<file path="src/rtl/baopoco_acc_ctrl_if.sv">
// Control/status bundle between the accumulation controller and its host logic.
interface baopoco_acc_ctrl_if #(
  parameter int unsigned C_CNT_W = 32
);
  logic               arm;
  logic               sync_in;
  logic               vec_valid;
  logic [C_CNT_W-1:0] acc_len;
  logic               acc_first;
  logic               acc_done;
  logic [31:0]        acc_num;
  logic               armed;
  logic               sync_err;

  modport master (
    output arm, sync_in, vec_valid, acc_len,
    input  acc_first, acc_done, acc_num, armed, sync_err
  );

  modport slave (
    input  arm, sync_in, vec_valid, acc_len,
    output acc_first, acc_done, acc_num, armed, sync_err
  );
endinterface

</file>
<file path="src/rtl/baopoco_acc_ctrl.sv">
// Accumulation controller: arms on a software edge, starts on F-engine sync,
// frames vectors into acc_len-long accumulations and counts completions.
module baopoco_acc_ctrl #(
  parameter int unsigned C_CNT_W = 32
) (
  input  logic                user_clk,
  input  logic                user_rst,
  baopoco_acc_ctrl_if.slave   bus
);

  typedef enum logic [1:0] {IDLE, ARMED, RUN} state_t;

  state_t             state_q, state_d;
  logic               arm_q;
  logic               arm_edge;
  logic [C_CNT_W-1:0] vec_cnt_q;
  logic [C_CNT_W-1:0] len_q;
  logic               pend_q;
  logic [31:0]        acc_num_q;
  logic               armed_q;
  logic               sync_err_q;
  logic               in_run;
  logic               last_vec;
  logic               start;

  assign arm_edge = bus.arm & ~arm_q;
  assign in_run   = (state_q == RUN);
  assign last_vec = (vec_cnt_q == len_q - C_CNT_W'(1));
  assign start    = (state_q == ARMED) & bus.sync_in;

  always_comb begin
    state_d = state_q;
    unique case (state_q)
      IDLE:    if (arm_edge)    state_d = ARMED;
      // Sync wins over a coincident arm edge while armed.
      ARMED:   if (bus.sync_in) state_d = RUN;
      RUN:     if (arm_edge)    state_d = ARMED;
      default:                  state_d = IDLE;
    endcase
  end

  always_ff @(posedge user_clk or posedge user_rst) begin
    if (user_rst) begin
      state_q    <= IDLE;
      arm_q      <= 1'b0;
      vec_cnt_q  <= '0;
      len_q      <= C_CNT_W'(1);
      pend_q     <= 1'b0;
      acc_num_q  <= '0;
      armed_q    <= 1'b0;
      sync_err_q <= 1'b0;
    end else begin
      state_q <= state_d;
      arm_q   <= bus.arm;
      armed_q <= (state_d == ARMED);
      if (start) begin
        len_q      <= (bus.acc_len == '0) ? C_CNT_W'(1) : bus.acc_len;
        vec_cnt_q  <= '0;
        acc_num_q  <= '0;
        sync_err_q <= 1'b0;
        pend_q     <= 1'b1;
      end else if (in_run) begin
        if (bus.sync_in && (vec_cnt_q != '0))
          sync_err_q <= 1'b1;
        if (bus.vec_valid) begin
          if (last_vec) begin
            vec_cnt_q <= '0;
            pend_q    <= 1'b1;
            acc_num_q <= acc_num_q + 32'd1;
          end else begin
            vec_cnt_q <= vec_cnt_q + C_CNT_W'(1);
            pend_q    <= 1'b0;
          end
        end
      end
    end
  end

  assign bus.acc_first = bus.vec_valid & in_run & pend_q;
  assign bus.acc_done  = bus.vec_valid & in_run & last_vec;
  assign bus.acc_num   = acc_num_q;
  assign bus.armed     = armed_q;
  assign bus.sync_err  = sync_err_q;

endmodule

</file>
<file path="src/flat_wrapper.sv">
// flat-port wrapper written by rule: the top's interface ports become plain ports
module baopoco_acc_ctrl_flat 
#(
  parameter int unsigned C_CNT_W = 32
)
  (user_clk, user_rst, bus_arm, bus_sync_in, bus_vec_valid, bus_acc_len, bus_acc_first, bus_acc_done, bus_acc_num, bus_armed, bus_sync_err);
  baopoco_acc_ctrl_if #(.C_CNT_W(C_CNT_W)) bus_i ();
  input  logic user_clk;
  input  logic user_rst;
  input wire logic [$bits(bus_i.arm)-1:0] bus_arm;
  input wire logic [$bits(bus_i.sync_in)-1:0] bus_sync_in;
  input wire logic [$bits(bus_i.vec_valid)-1:0] bus_vec_valid;
  input wire logic [$bits(bus_i.acc_len)-1:0] bus_acc_len;
  output wire logic [$bits(bus_i.acc_first)-1:0] bus_acc_first;
  output wire logic [$bits(bus_i.acc_done)-1:0] bus_acc_done;
  output wire logic [$bits(bus_i.acc_num)-1:0] bus_acc_num;
  output wire logic [$bits(bus_i.armed)-1:0] bus_armed;
  output wire logic [$bits(bus_i.sync_err)-1:0] bus_sync_err;
  assign bus_i.arm = bus_arm;
  assign bus_i.sync_in = bus_sync_in;
  assign bus_i.vec_valid = bus_vec_valid;
  assign bus_i.acc_len = bus_acc_len;
  assign bus_acc_first = bus_i.acc_first;
  assign bus_acc_done = bus_i.acc_done;
  assign bus_acc_num = bus_i.acc_num;
  assign bus_armed = bus_i.armed;
  assign bus_sync_err = bus_i.sync_err;
  baopoco_acc_ctrl #(.C_CNT_W(C_CNT_W)) u_core (.user_clk(user_clk), .user_rst(user_rst), .bus(bus_i));
endmodule
</file>
<file path="config.mk">
export PLATFORM = asap7
export DESIGN_NAME = baopoco_acc_ctrl_flat
export DESIGN_NICKNAME = d
export VERILOG_FILES = /design/src/rtl/baopoco_acc_ctrl_if.sv /design/src/rtl/baopoco_acc_ctrl.sv /design/src/flat_wrapper.sv
export SDC_FILE = /design/constraint.sdc
export NUM_CORES = 1
export LEC_CHECK = 0
export BUFFER_PORTS_ARGS = -buffer_cell BUFx3_ASAP7_75t_R
export CAP_MARGIN = 20
export CORE_MARGIN = 1
export CORE_UTILIZATION = 50
export CORNER = TC
export DETAILED_ROUTE_END_ITERATION = 12
export PLACE_DENSITY = 0.73
export RECOVER_POWER = 100
export SYNTH_ARGS = -nofsm -noshare
export SYNTH_HDL_FRONTEND = slang
export SYNTH_SLANG_ARGS = --single-unit
</file>
<file path="constraint.sdc">
# times in ps, capacitances in fF
create_clock -name user_clk -period 506 [get_ports user_clk]
set_input_delay 50.6 -clock user_clk [delete_from_list [all_inputs] [get_ports user_clk]]
set_output_delay 50.6 -clock user_clk [all_outputs]
set_load 5 [all_outputs]
</file>
==> metrics.md, run 1 <==
| Metric | Value |
|---|---|
| Outcome | `complete, but fails checks` |
| Cts bufs inserted | `9` |
| Post-DR wirelength/cell | `2.04 um` |
| Max rail drop VDD | `2.33 mV` |
| # diodes | `0` |
| Post-synthesis register bit count | `101` |
| CTS tree | `done` |
| GRT Total Usage | `10.1%` |
| Post-synthesis adder-cell area fraction | `0%` |
| Via count | `7763` |
| Synth Flop Type | `DFFASRHQNx1` |
| Final worst setup slack | `10.5 ps` |
| Yosys cell types | `42` |
| Synth Warn # | `1` |
| Synth area leader | `DFFASRHQNx1` |
| Final min period | `496 ps` |
| Final Hold Vio Count | `0` |
| DRT antenna net count | `0` |
| Global route overflow | `0` |
| Fmax | `2020 MHz` |
| Largest family of logic cells by synthesized area | `simple AND/OR/NAND/NOR gates` |
| I/O Buffers | `72` |
| Worst Setup Start Kind | `flip-flop` |
| Data required time of the worst path | `557 ps` |
| Area fraction in and, or, nand and nor cells after synthesis | `31.1%` |
| IO Pins | `73` |
| # Max-Cap Violations | `0` |
| Final TNS setup | `0 ps` |
| RSZ-0062 raised after global routing | `no` |
| Top-area cell type share of the netlist area | `37.5%` |
| Crit Path Category | `flip-flop to flip-flop` |
| Die Width | `16.3 um` |
| Core area | `200 um^2` |
| Drt first pass iters | `6` |
| Post-synthesis compound-gate area fraction | `16.0%` |
| Leakage power | `0.0906 uW` |
| Final #Nets | `998` |
| Pre-CTS setup slack | `28.8 ps` |
| TritonCTS Sinks | `101` |
| Critical Path AT | `546 ps` |
| Ratio of cells with drive above 1 in the final layout | `35.2%` |
| Post-synthesis xor/xnor area fraction | `8.19%` |
| Die height | `16.3 um` |
| Period utilisation layout | `97.9%` |
| Die Footprint | `265 um^2` |
| Crit end category | `flip-flop` |
| Global-route wire length before repair | `3.43 mm` |
| Crit path max fanout | `16` |
| Clock Skew | `5.84 ps` |
| Initial DRC Count | `216` |
| Starting Density | `51.0%` |
| H-tree Lvls | `3` |
| Number of global-route vias before repair | `6906` |
| Wirelength, routed | `2.19 mm` |
| Site row count | `52` |
| Tightest Hold Check Type | `primary input to flip-flop` |
| Pin count of the biggest net entering global routing | `98` |
| Slew headroom | `-28.6%` |
| Worst-Margin Slew | `411 ps` |
| Slew Limit Fails | `98` |
| Worst-path clk slew | `32 ps` |
| Area Growth Syn to Fin | `17.2%` |
| Dpl hpwl | `1.60 mm` |
| Gpl congestion | `0.583` |
| Post-synth ARST share | `100%` |
| Setup-failing EPs final | `0` |
| Failing checks | `slew limit` |
| PwrDens | `6910 mW/mm^2` |
| Syn Area/Cell | `0.136 um^2` |
| Post-Syn Area | `102 um^2` |
| Root Driver | `BUFx4` |
| CTS Buffer Depth | `2` |
| Via density | `7.26` |
| Top post-synthesis cells by area | `DFFASRHQNx1 (38%), NAND2x1 (6.2%), XNOR2x2 (4.7%), AND3x1 (4.6%), OA21x2 (4.3%)` |
| Register area share after synthesis | `37.5%` |
| Worst skew pair latency | `70 ps` |
| Mapped Cells | `749` |
| DR DRC count | `0` |
-- cells in the final DEF, fill, tap and decap left out, drive strengths merged, types with 3 or more instances in the layout --
cell type,count
OA21,43
OR3,32
AOI211,4
AND5,16
OAI21,14
AO21,41
AND2,27
OR5,11
NOR2,25
AO22,3
BUF,155
XNOR2,31
OA22,3
AOI21,12
OA211,13
AO31,3
AO221,4
OR4,19
AND4,36
NAND2,72
TIEHI,101
XOR2,21
INV,79
AND3,64
NAND3,7
DFFASRHQN,101
OR2,20
-- power by group --
| group | total [uW] | internal (uW) | switching (uW) |
|---|---|---|---|
| clock | 138 | 46.9 | 90.6 |
| sequential | 287 | 236 | 50.5 |
| combinational | 402 | 214 | 188 |
| total | 826 | 497 | 329 |
-- logic make-up after synthesis --
group / after synthesis
xor gates and xnor gates: 52
other: 1
AOI/OAI and AO/OA: 147
DFF: 101
buffers and inverters: 118
and+or+nand+nor: 330
-- final cells by class --
type	count	area (um^2)
clock buffers	10	1.09
clock inverters	6	0.860
fillers	1107	80.5
inverters	74	3.24
multi-input cells	529	56.8
flip-flops and latches	101	38.3
well taps	104	3.03
tie cells	101	4.42
repair buffers	145	11.9
-- registers in the layout, summed over array words and instances (netlist names) --
signal               flops
u_core.len_q            32
u_core.pend_q            1
u_core.vec_cnt_q        32
u_core.bus.sync_err      1
u_core.bus.acc_num      32
u_core.state_q           2
u_core.arm_q             1
-- per-stage QoR --
stage / cell area (um^2) / cells / hold WS, ps / total power (uW) / utilization (%)
6_report: 120 / 1070 / 12.1 / 826 / 59.8
5_1_grt: 120 / 1070 / 8.34 / 854 / 59.8
4_1_cts: 120 / 1066 / 10.6 / 823 / 59.8
3_5_place_dp: 115 / 1018 / 57.3 / 687 / 57.6
3_3_place_gp: 115 / 1018 / 57.3 / 685 / 57.6
2_1_floorplan: 106 / 849 / 40.2 / 618 / -
-- synthesized netlist by cell type, drive strengths merged, types with 14 or more instances --
library cell / n
AO21: 41
DFFASRHQN: 101
XNOR2: 31
OR3: 32
AND2: 27
OR4: 19
AND5: 16
BUF: 44
NAND2: 72
OAI21: 14
OR2: 20
INV: 74
OA21: 43
XOR2: 21
AND3: 64
NOR2: 25
AND4: 36
-- repair_timing --
action,in CTS,in global routing
pin swaps,2,2
hold endpoints to repair,27,28
setup buffers,4,2
hold buffers,28,1
resized for setup,2,4
endpoints found under the setup margin,1,1
-- per-layer routing --
layer  track usage (%)  wire length (um)  vias up
M1                   -                 -     2937
M2                24.1               849     4310
M3                20.5              1090      449
M4                2.31               189       65
M5                2.24                54        2
M6                   0                 0        0
M7                   0                 0        -
-- worst max-delay path, stage by stage, from the launching register on --
cell         delay [ps]
DFFASRHQNx1          67
AND5x2               48
BUFx6f               23
AND5x2               41
AND4x1               34
XNOR2x2              24
AND4x1               30
AND4x2               39
BUFx2                33
AND3x4               33
BUFx2                43
AO21x1               30
AND3x1               24
-- path summary, 6_finish.rpt --
path	from	end	slack [ps]	depth (start not counted)
worst min-delay path	bus_acc_len[8]	u_core.len_q[8]$_DFFE_PP0P_	12	3
worst max-delay path	u_core.len_q[3]$_DFFE_PP0P_	u_core.bus.acc_num[28]$_DFFE_PP0P_	10	12
worst min register to register	u_core.pend_q$_DFFE_PP0P_	u_core.pend_q$_DFFE_PP0P_	59	1
min in group asynchronous	user_rst	u_core.vec_cnt_q[13]$_DFFE_PP0P_	63	3
worst max register to register	u_core.len_q[3]$_DFFE_PP0P_	u_core.bus.acc_num[28]$_DFFE_PP0P_	10	12
max in group asynchronous	user_rst	u_core.state_q[0]$_DFF_PP0_	255	4
Power figures use the tool's default switching activity.
==> inputs of run 2 (changes only) <==
--- a/config.mk
+++ b/config.mk
@@ -5,14 +5,16 @@
 export SDC_FILE = /design/constraint.sdc
 export NUM_CORES = 1
 export LEC_CHECK = 0
+export ABC_AREA = 1
 export BUFFER_PORTS_ARGS = -buffer_cell BUFx3_ASAP7_75t_R
 export CAP_MARGIN = 20
 export CORE_MARGIN = 1
 export CORE_UTILIZATION = 50
 export CORNER = TC
 export DETAILED_ROUTE_END_ITERATION = 12
-export PLACE_DENSITY = 0.73
+export PLACE_DENSITY = 0.72
 export RECOVER_POWER = 100
+export SLEW_MARGIN = 20
 export SYNTH_ARGS = -nofsm -noshare
 export SYNTH_HDL_FRONTEND = slang
 export SYNTH_SLANG_ARGS = --single-unit
==> run 2 against run 1 <==
The flow still finishes with violations (slew limit). Cell area rose by 14%. Critical path depth rose by 4. Largest power group unchanged. Clock skew rose by 0.63 ps. Sequential power rose by 26%. Area after synthesis rose by 15%. Largest cell class unchanged.
==> metrics.md, run 2 <==
| Metric | Value |
|---|---|
| Final Hold Vio Count | `0 (unchanged)` |
| Ratio of cells with drive above 1 in the final layout | `27.5% (-7.7 points)` |
| Root Driver | `BUFx4` |
| Number of global-route vias before repair | `7557 (+9.4%)` |
| Gpl congestion | `0.627 (+7.6%)` |
| Clock Skew | `6.47 ps (+0.630 ps)` |
| Synth Warn # | `1 (unchanged)` |
| Failing checks | `slew limit` |
| Reg power frac | `30.7% (-4.0 points)` |
| Setup-failing EPs final | `0 (unchanged)` |
| CTS Buffer Depth | `2 (unchanged)` |
| Top-area cell type share of the netlist area | `32.7% (-4.8 points)` |
| Pre-CTS setup slack | `12.4 ps (-16.3 ps)` |
| Design Power | `1180 uW (+42%)` |
| Die Footprint | `299 um^2 (+13%)` |
| Core area | `230 um^2 (+15%)` |
| Mapped Cells | `876 (+17%)` |
| Die Width | `17.3 um (+6.3%)` |
| Post-synth ARST share | `100% (unchanged)` |
| Worst-path clk slew | `33 ps (about the same)` |
| Post-DR wirelength/cell | `2.06 um (+1.0%)` |
| Outcome | `complete, but fails checks` |
| Fin area | `137 um^2 (+14%)` |
| WHS | `8.18 ps (-3.88 ps)` |
| Via count | `8515 (+9.7%)` |
| Worst-Margin Slew | `434 ps (+22.7 ps)` |
| DRT antenna net count | `0 (unchanged)` |
| Slowest stage delay, CP | `74 ps (+7 ps)` |
| Synth Flop Type | `DFFASRHQNx1` |
| Fillers | `1252 (+13%)` |
| Worst skew pair latency | `70 ps (about the same)` |
| GRT Total Usage | `10.1% (+0.044 points)` |
| Most frequent cells in the layout | `NAND2x1 (105), NOR2x1 (102), DFFASRHQNx1 (101), TIEHIx1 (101), INVx1 (98)` |
| Pin count of the biggest net entering global routing | `70 (-29%)` |
| Crit path top cell by count | `NAND2x2` |
| Final min period | `497 ps (+1.84 ps)` |
| Most frequent cells after synthesis | `NAND2x1 (109), NOR2x1 (104), DFFASRHQNx1 (101)` |
| Worst r2r src | `u_core.len_q[0]$_DFFE_PP1P_` |
| Cts bufs inserted | `9 (unchanged)` |
| Final #Nets | `1134 (+14%)` |
| Slew headroom | `-35.7% (-7.1 points)` |
| Hold_sp | `bus_acc_len[22]` |
| Synth area leader | `DFFASRHQNx1` |
| Combinational share of power | `57.5% (+8.9 points)` |
| PwrDens | `8590 mW/mm^2 (+24%)` |
| Crit path max fanout | `35 (+19)` |
| TritonCTS Sinks | `101 (unchanged)` |
| Crit end category | `flip-flop` |
| Worst hold path depth | `3 (unchanged)` |
| # Max-Cap Violations | `0 (unchanged)` |
| Crit-path cells | `NAND2x2 > NOR2x2 > NAND2x2 > BUFx6f > NOR2x2 > NAND2x2 > XOR2x1 > BUFx3 > XOR2x2 > NAND2x1 > NOR2x1 > NAND3x1 > OAI21x1 > BUFx4 > NAND3x1 > NAND2x1` |
| Drt first pass iters | `4 (-2)` |
| Critical Path AT | `561 ps (+15 ps)` |
| Leakage power | `0.0985 uW (+8.7%)` |
| Sw power | `528 uW (+61%)` |
| Tightest Hold Check Type | `primary input to flip-flop` |
| Register area share after synthesis | `32.7% (-4.8 points)` |
| Period utilisation layout | `98.3% (+0.36 points)` |
| Max rail drop VDD | `3.32 mV (+43%)` |
| IO Pins | `73 (unchanged)` |
| Switch share | `44.9% (+5.1 points)` |
| Most common cell after layout, fill and taps aside | `NAND2x1` |
| Slew Limit Fails | `46 (-53%)` |
| CTS tree | `done` |
| Syn Area/Cell | `0.134 um^2 (-1.8%)` |
| Via density | `7.01 (-3.3%)` |
| Yosys cell types | `33 (-21%)` |
| Final core occ | `59.4% (-0.35 points)` |
| Post-Syn Area | `117 um^2 (+15%)` |
| Final worst setup slack | `8.63 ps (-1.84 ps)` |
| Starting Density | `50.9% (-0.10 points)` |
| Post-synthesis register bit count | `101 (unchanged)` |
| Crit Path Category | `flip-flop to flip-flop` |
| CP max-delay cell | `DFFASRHQNx1` |
| Top post-synthesis cells by area | `DFFASRHQNx1 (33%), XOR2x2 (8.9%), NAND2x1 (8.1%), NOR2x1 (7.8%), NAND3x1 (6.3%)` |
| Fmax | `2010 MHz (-0.37%)` |
| Area Growth Syn to Fin | `16.8%` |
| R2R depth | `16 (+4)` |
| # diodes | `0 (unchanged)` |
| Site row count | `56 (+7.7%)` |
| Die height | `17.3 um (+6.3%)` |
| Dpl hpwl | `1.81 mm (+13%)` |
| Placed Area | `131 um^2 (+13%)` |
| Reg2reg end | `u_core.bus.acc_num[3]$_DFFE_PP0P_` |
| Worst Setup Start Kind | `flip-flop` |
| H-tree Lvls | `3 (unchanged)` |
| DR DRC count | `0 (unchanged)` |
| WHS Endpoint | `u_core.len_q[22]$_DFFE_PP0P_` |
| Count leader, synth | `NAND2x1` |
| Wirelength, routed | `2.50 mm (+15%)` |
| Internal | `648 uW (+30%)` |
| RSZ-0062 raised after global routing | `yes` |
| I/O Buffers | `72 (unchanged)` |
| Data required time of the worst path | `570 ps (+13 ps)` |
| Global route overflow | `0 (unchanged)` |
| Initial DRC Count | `245 (+13%)` |
| Reg2Reg Setup Slack | `9 ps (-2 ps)` |
| Global-route wire length before repair | `3.91 mm (+14%)` |
| Clock power frac | `11.8% (-4.9 points)` |
-- run 2: cell count changes after synthesis, moves of 13 or more --
cell	previous run	this run
NAND3x1	7	46
NOR3x1	1	14
INVx1	74	100
NAND2x1	72	109
OA21x2	43	11
OA211x2	13	0
OAI21x1	14	62
OR2x2	20	4
OR3x1	32	17
AND4x1	35	13
XOR2x2	21	65
NOR2x1	24	104
-- run 2: routing by layer --
layer / wire length, um / GRT usage (%) / up-vias
M5: 39 / 1.77 / 0
M2: 994 / 25.6 / 4801
M3: 1230 / 19.9 / 473
M4: 241 / 2.19 / 54
M6: 0 / 0 / 0
M1: - / - / 3187
M7: 0 / 0 / -
-- run 2: worst max-delay path, delay by kind of cell (launching register included) --
family	cells	cell delay, ps
simple gates	10	214
buf+inv	3	105
flops	1	74
xor+xnor	2	59
compound gates	1	12
-- run 2: logic make-up after synthesis --
| family | after synthesis | share of synthesized area (%) |
|---|---|---|
| simple gates | 406 | 35.7 |
| compound gates | 150 | 13.7 |
| other cells | 1 | 0.0373 |
| xor+xnor | 85 | 11.7 |
| flops | 101 | 32.7 |
| buf+inv | 133 | 6.21 |
-- run 2: worst max path at each step --
stage                            startpoint  depth (start not counted)                           endpoint  slack, ps
3_5_place_dp    u_core.len_q[1]$_DFFE_PP0P_                         14   u_core.vec_cnt_q[25]$_DFFE_PP0P_         12
2_1_floorplan   u_core.len_q[0]$_DFFE_PP1P_                         15   u_core.vec_cnt_q[23]$_DFFE_PP0P_         49
5_1_grt         u_core.len_q[4]$_DFFE_PP0P_                         16  u_core.bus.acc_num[3]$_DFFE_PP0P_         -6
3_3_place_gp   u_core.len_q[11]$_DFFE_PP0P_                         14   u_core.vec_cnt_q[24]$_DFFE_PP0P_         21
6_report        u_core.len_q[0]$_DFFE_PP1P_                         16  u_core.bus.acc_num[3]$_DFFE_PP0P_          9
4_1_cts         u_core.len_q[0]$_DFFE_PP1P_                         14                       bus_acc_done        0.3
-- run 2: area by class of cell --
type | count | area [um^2] | area share [%]
clock buffers | 9 | 0.919 | 0.671
flip-flops and latches | 101 | 38.3 | 28.0
multi-input cells | 641 | 72.0 | 52.7
clock inverters | 7 | 1.39 | 1.01
repair buffers | 143 | 12.1 | 8.84
inverters | 100 | 4.40 | 3.22
well taps | 112 | 3.27 | 2.39
tie cells | 101 | 4.42 | 3.23
-- run 2: power by group through the flow --
stage                     logic [uW]  clock network, uW  registers [uW]
after detailed placement         622                  0             371
after floorplan                  550                  0             357
after global routing             703                148             366
after global placement           620                  0             371
final                            676                139             361
after CTS                        651                140             360
-- run 2: what timing repair did --
item                       CTS  global route
setup buffers               13            14
resized for setup            3             7
setup endpoints to repair    1            10
pin swaps                    2            17
hold endpoints to repair    23             0
hold buffers                22             0
-- run 2: stage by stage --
stage,instances,TNS (ps)
floorplan,976,0
global placement,1149,0
global route,1214,-30.7
CTS,1200,0
detailed placement,1149,0
finish,1214,0
==> inputs of run 3 (changes only) <==
--- a/config.mk
+++ b/config.mk
@@ -5,14 +5,14 @@
 export SDC_FILE = /design/constraint.sdc
 export NUM_CORES = 1
 export LEC_CHECK = 0
-export ABC_AREA = 1
+export ABC_AREA = 0
 export BUFFER_PORTS_ARGS = -buffer_cell BUFx3_ASAP7_75t_R
 export CAP_MARGIN = 20
 export CORE_MARGIN = 1
 export CORE_UTILIZATION = 50
 export CORNER = TC
 export DETAILED_ROUTE_END_ITERATION = 12
-export PLACE_DENSITY = 0.72
+export PLACE_DENSITY = 0.82
 export RECOVER_POWER = 100
 export SLEW_MARGIN = 20
 export SYNTH_ARGS = -nofsm -noshare
==> run 3 against run 2 <==
The run still ends with slew limit unresolved. First-iteration DRC count rose by 17%. Combinational power shrank 40%. Sequential power decreased by 20%. Sequential share of layout area grew 3.7 points. Cell count fell by 12%. Register-to-register slack lost 2 ps. Clock power rose by 5%. Critical path type unchanged. Largest power group unchanged.
==> metrics.md, run 3 (synthesis gave the netlist of run 1 again) <==
| Metric | Value |
|---|---|
| Reg2Reg Setup Slack | `7 ps (-2 ps)` |
| Slew headroom | `-29.4% (+6.3 points)` |
| Outcome | `complete, but fails checks` |
| Worst-Margin Slew | `414 ps (-20.0 ps)` |
| Max rail drop VDD | `2.21 mV (-33%)` |
| Leakage power | `0.0913 uW (-7.3%)` |
| Cts bufs inserted | `9 (unchanged)` |
| Final Hold Vio Count | `0 (unchanged)` |
| Crit path max fanout | `47 (+34%)` |
| GR Util M2 | `23.3% (-2.3 points)` |
| Drt first pass iters | `4 (unchanged)` |
| Via density | `7.32 (+4.3%)` |
| Site row count | `52 (-7.1%)` |
| GRT Total Usage | `10.0% (-0.13 points)` |
| Post-DR wirelength/cell | `2.02 um (-1.9%)` |
| Area Growth Syn to Fin | `18.3%` |
| Final #Nets | `999 (-12%)` |
| M4 Track Usage GR | `1.50% (-0.69 points)` |
| Starting Density | `51.0% (+0.10 points)` |
| Gpl congestion | `0.588 (-6.2%)` |
| DRT antenna net count | `0 (unchanged)` |
| Internal | `498 uW (-23%)` |
| Ratio of cells with drive above 1 in the final layout | `35.2% (+7.7 points)` |
| Die height | `16.3 um (-5.9%)` |
| CTS Buffer Depth | `2 (unchanged)` |
| Fin area | `121 um^2 (-12%)` |
| CP max-delay cell | `DFFASRHQNx1` |
| Crit path to | `u_core.bus.acc_num[12]$_DFFE_PP0P_` |
| Crit end category | `flip-flop` |
| Sw power | `340 uW (-36%)` |
| Crit path launch | `u_core.len_q[6]$_DFFE_PP0P_` |
| Worst Setup Start Kind | `flip-flop` |
| CTS tree | `done` |
| Reg power frac | `34.5% (+3.8 points)` |
| Number of global-route vias before repair | `7162 (-5.2%)` |
| Global-route wire length before repair | `3.46 mm (-11%)` |
| Failing checks | `slew limit` |
| Clock Skew | `7.87 ps (+1.40 ps)` |
| Reg2reg end | `u_core.bus.acc_num[12]$_DFFE_PP0P_` |
| Final min period | `499 ps (+1.64 ps)` |
| Switch share | `40.5% (-4.4 points)` |
| Gr busiest metal | `M2` |
| TritonCTS Sinks | `101 (unchanged)` |
| Worst r2r src | `u_core.len_q[6]$_DFFE_PP0P_` |
| Global route overflow | `0 (unchanged)` |
| M3 GRT Util | `21.3% (+1.3 points)` |
| Data required time of the worst path | `561 ps (-9 ps)` |
| Slew Limit Fails | `48 (+4.3%)` |
| Crit Path Category | `flip-flop to flip-flop` |
| Crit-path cells | `AND5x2 > BUFx6f > AND5x2 > AND4x1 > XNOR2x2 > AND4x1 > AND4x2 > BUFx3 > AND3x4 > AO21x1 > AND3x2` |
| PwrDens | `6940 mW/mm^2 (-19%)` |
| Critical Path AT | `554 ps (-7 ps)` |
| Tightest Hold Check Type | `primary input to flip-flop` |
| Die Width | `16.3 um (-5.9%)` |
| Worst-path clk slew | `35 ps (about the same)` |
| Wirelength, routed | `2.17 mm (-13%)` |
| H-tree Lvls | `3 (unchanged)` |
| Pin count of the biggest net entering global routing | `98 (+40%)` |
| DR DRC count | `0 (unchanged)` |
| IO Pins | `73 (unchanged)` |
| Setup-failing EPs final | `0 (unchanged)` |
| Dpl hpwl | `1.61 mm (-11%)` |
| Die Footprint | `265 um^2 (-11%)` |
| # Max-Cap Violations | `0 (unchanged)` |
| Period utilisation layout | `98.6% (+0.32 points)` |
| Slowest stage delay, CP | `68 ps (-6 ps)` |
| Root Driver | `BUFx4` |
| Clock power frac | `17.4% (+5.6 points)` |
| WHS | `11.1 ps (+2.95 ps)` |
| Fmax | `2000 MHz (-0.33%)` |
| Worst skew pair latency | `73 ps (+2 ps)` |
| Initial DRC Count | `286 (+17%)` |
| I/O Buffers | `72 (unchanged)` |
| Combinational share of power | `48.1% (-9.4 points)` |
| Via count | `7836 (-8.0%)` |
| Most frequent cells in the layout | `DFFASRHQNx1 (101), TIEHIx1 (101), BUFx3 (75)` |
| Placed Area | `115 um^2 (-12%)` |
| R2R depth | `11 (-5)` |
| Core area | `200 um^2 (-13%)` |
| # diodes | `0 (unchanged)` |
[run 3: cell count changes in the layout (fill, tap and decap cells not counted), sizes merged, moves of 15 or more]
cell | previous run | this run
XOR2 | 67 | 21
AND4 | 13 | 36
OAI21 | 62 | 14
OR2 | 4 | 20
OR3 | 17 | 32
OA21 | 11 | 43
INV | 104 | 76
AND3 | 43 | 64
NOR2 | 117 | 25
NAND3 | 47 | 7
NAND2 | 114 | 72
[run 3: how the worst min path moves through the flow]
stage,from,to,slack [ps],cells past startpoint
2_1_floorplan,bus_arm,u_core.arm_q$_DFF_PP0_,40,0
3_3_place_gp,bus_arm,u_core.arm_q$_DFF_PP0_,57,1
3_5_place_dp,bus_arm,u_core.arm_q$_DFF_PP0_,57,1
4_1_cts,user_rst,u_core.bus.acc_num[15]$_DFFE_PP0P_,2,2
5_1_grt,bus_acc_len[5],u_core.len_q[5]$_DFFE_PP0P_,7,3
6_report,bus_acc_len[8],u_core.len_q[8]$_DFFE_PP0P_,11,3
[run 3: per-layer routing]
layer	up-vias	wire, um
M7	-	0
M6	0	0
M5	0	60
M4	64	225
M3	527	1120
M2	4306	759
M1	2939	-
[run 3: critical path, delay by kind of cell, from the launching register on]
kind / cells / cell delay (ps)
AOI/OAI and AO/OA: 1 / 35
xor gates and xnor gates: 1 / 24
DFF: 1 / 68
and+or+nand+nor: 7 / 282
buffers and inverters: 2 / 50
[run 3: cell type report]
| class | instances | area (um^2) |
|---|---|---|
| multi-input combinational | 529 | 56.8 |
| tie | 101 | 4.42 |
| sequential | 101 | 38.3 |
| clock inverter | 7 | 1.97 |
| fill | 1067 | 79.5 |
| tap | 104 | 3.03 |
| clock buffer | 9 | 0.919 |
| timing repair buffer | 146 | 12.0 |
| inverter | 74 | 3.24 |
[run 3: power groups by stage]
stage / clock (uW) / combinational, uW / sequential (uW)
final: 146 / 403 / 289
after global routing: 154 / 419 / 293
after CTS: 147 / 399 / 288
after detailed placement: 0 / 389 / 296
after global placement: 0 / 385 / 295
after floorplan: 0 / 332 / 287
[run 3: repair_timing]
item / CTS / global route
setup endpoints to repair: 1 / 5
cloned: 0 / 0
setup buffers: 4 / 4
pin swaps: 4 / 2
endpoints found under the hold margin: 27 / 0
resized for setup: 3 / 4
hold buffers: 28 / 0
[run 3: per-stage QoR]
step                power, uW  std cells  setup slack, ps  setup TNS (ps)  util [%]
floorplan                 618        849             45.3               0         -
global placement          680       1020             24.3               0      57.6
detailed placement        685       1020             17.9               0      57.6
CTS                       835       1067            0.462               0      60.3
global route              865       1071            -3.34           -13.1      60.3
finish                    838       1071             6.99               0      60.3
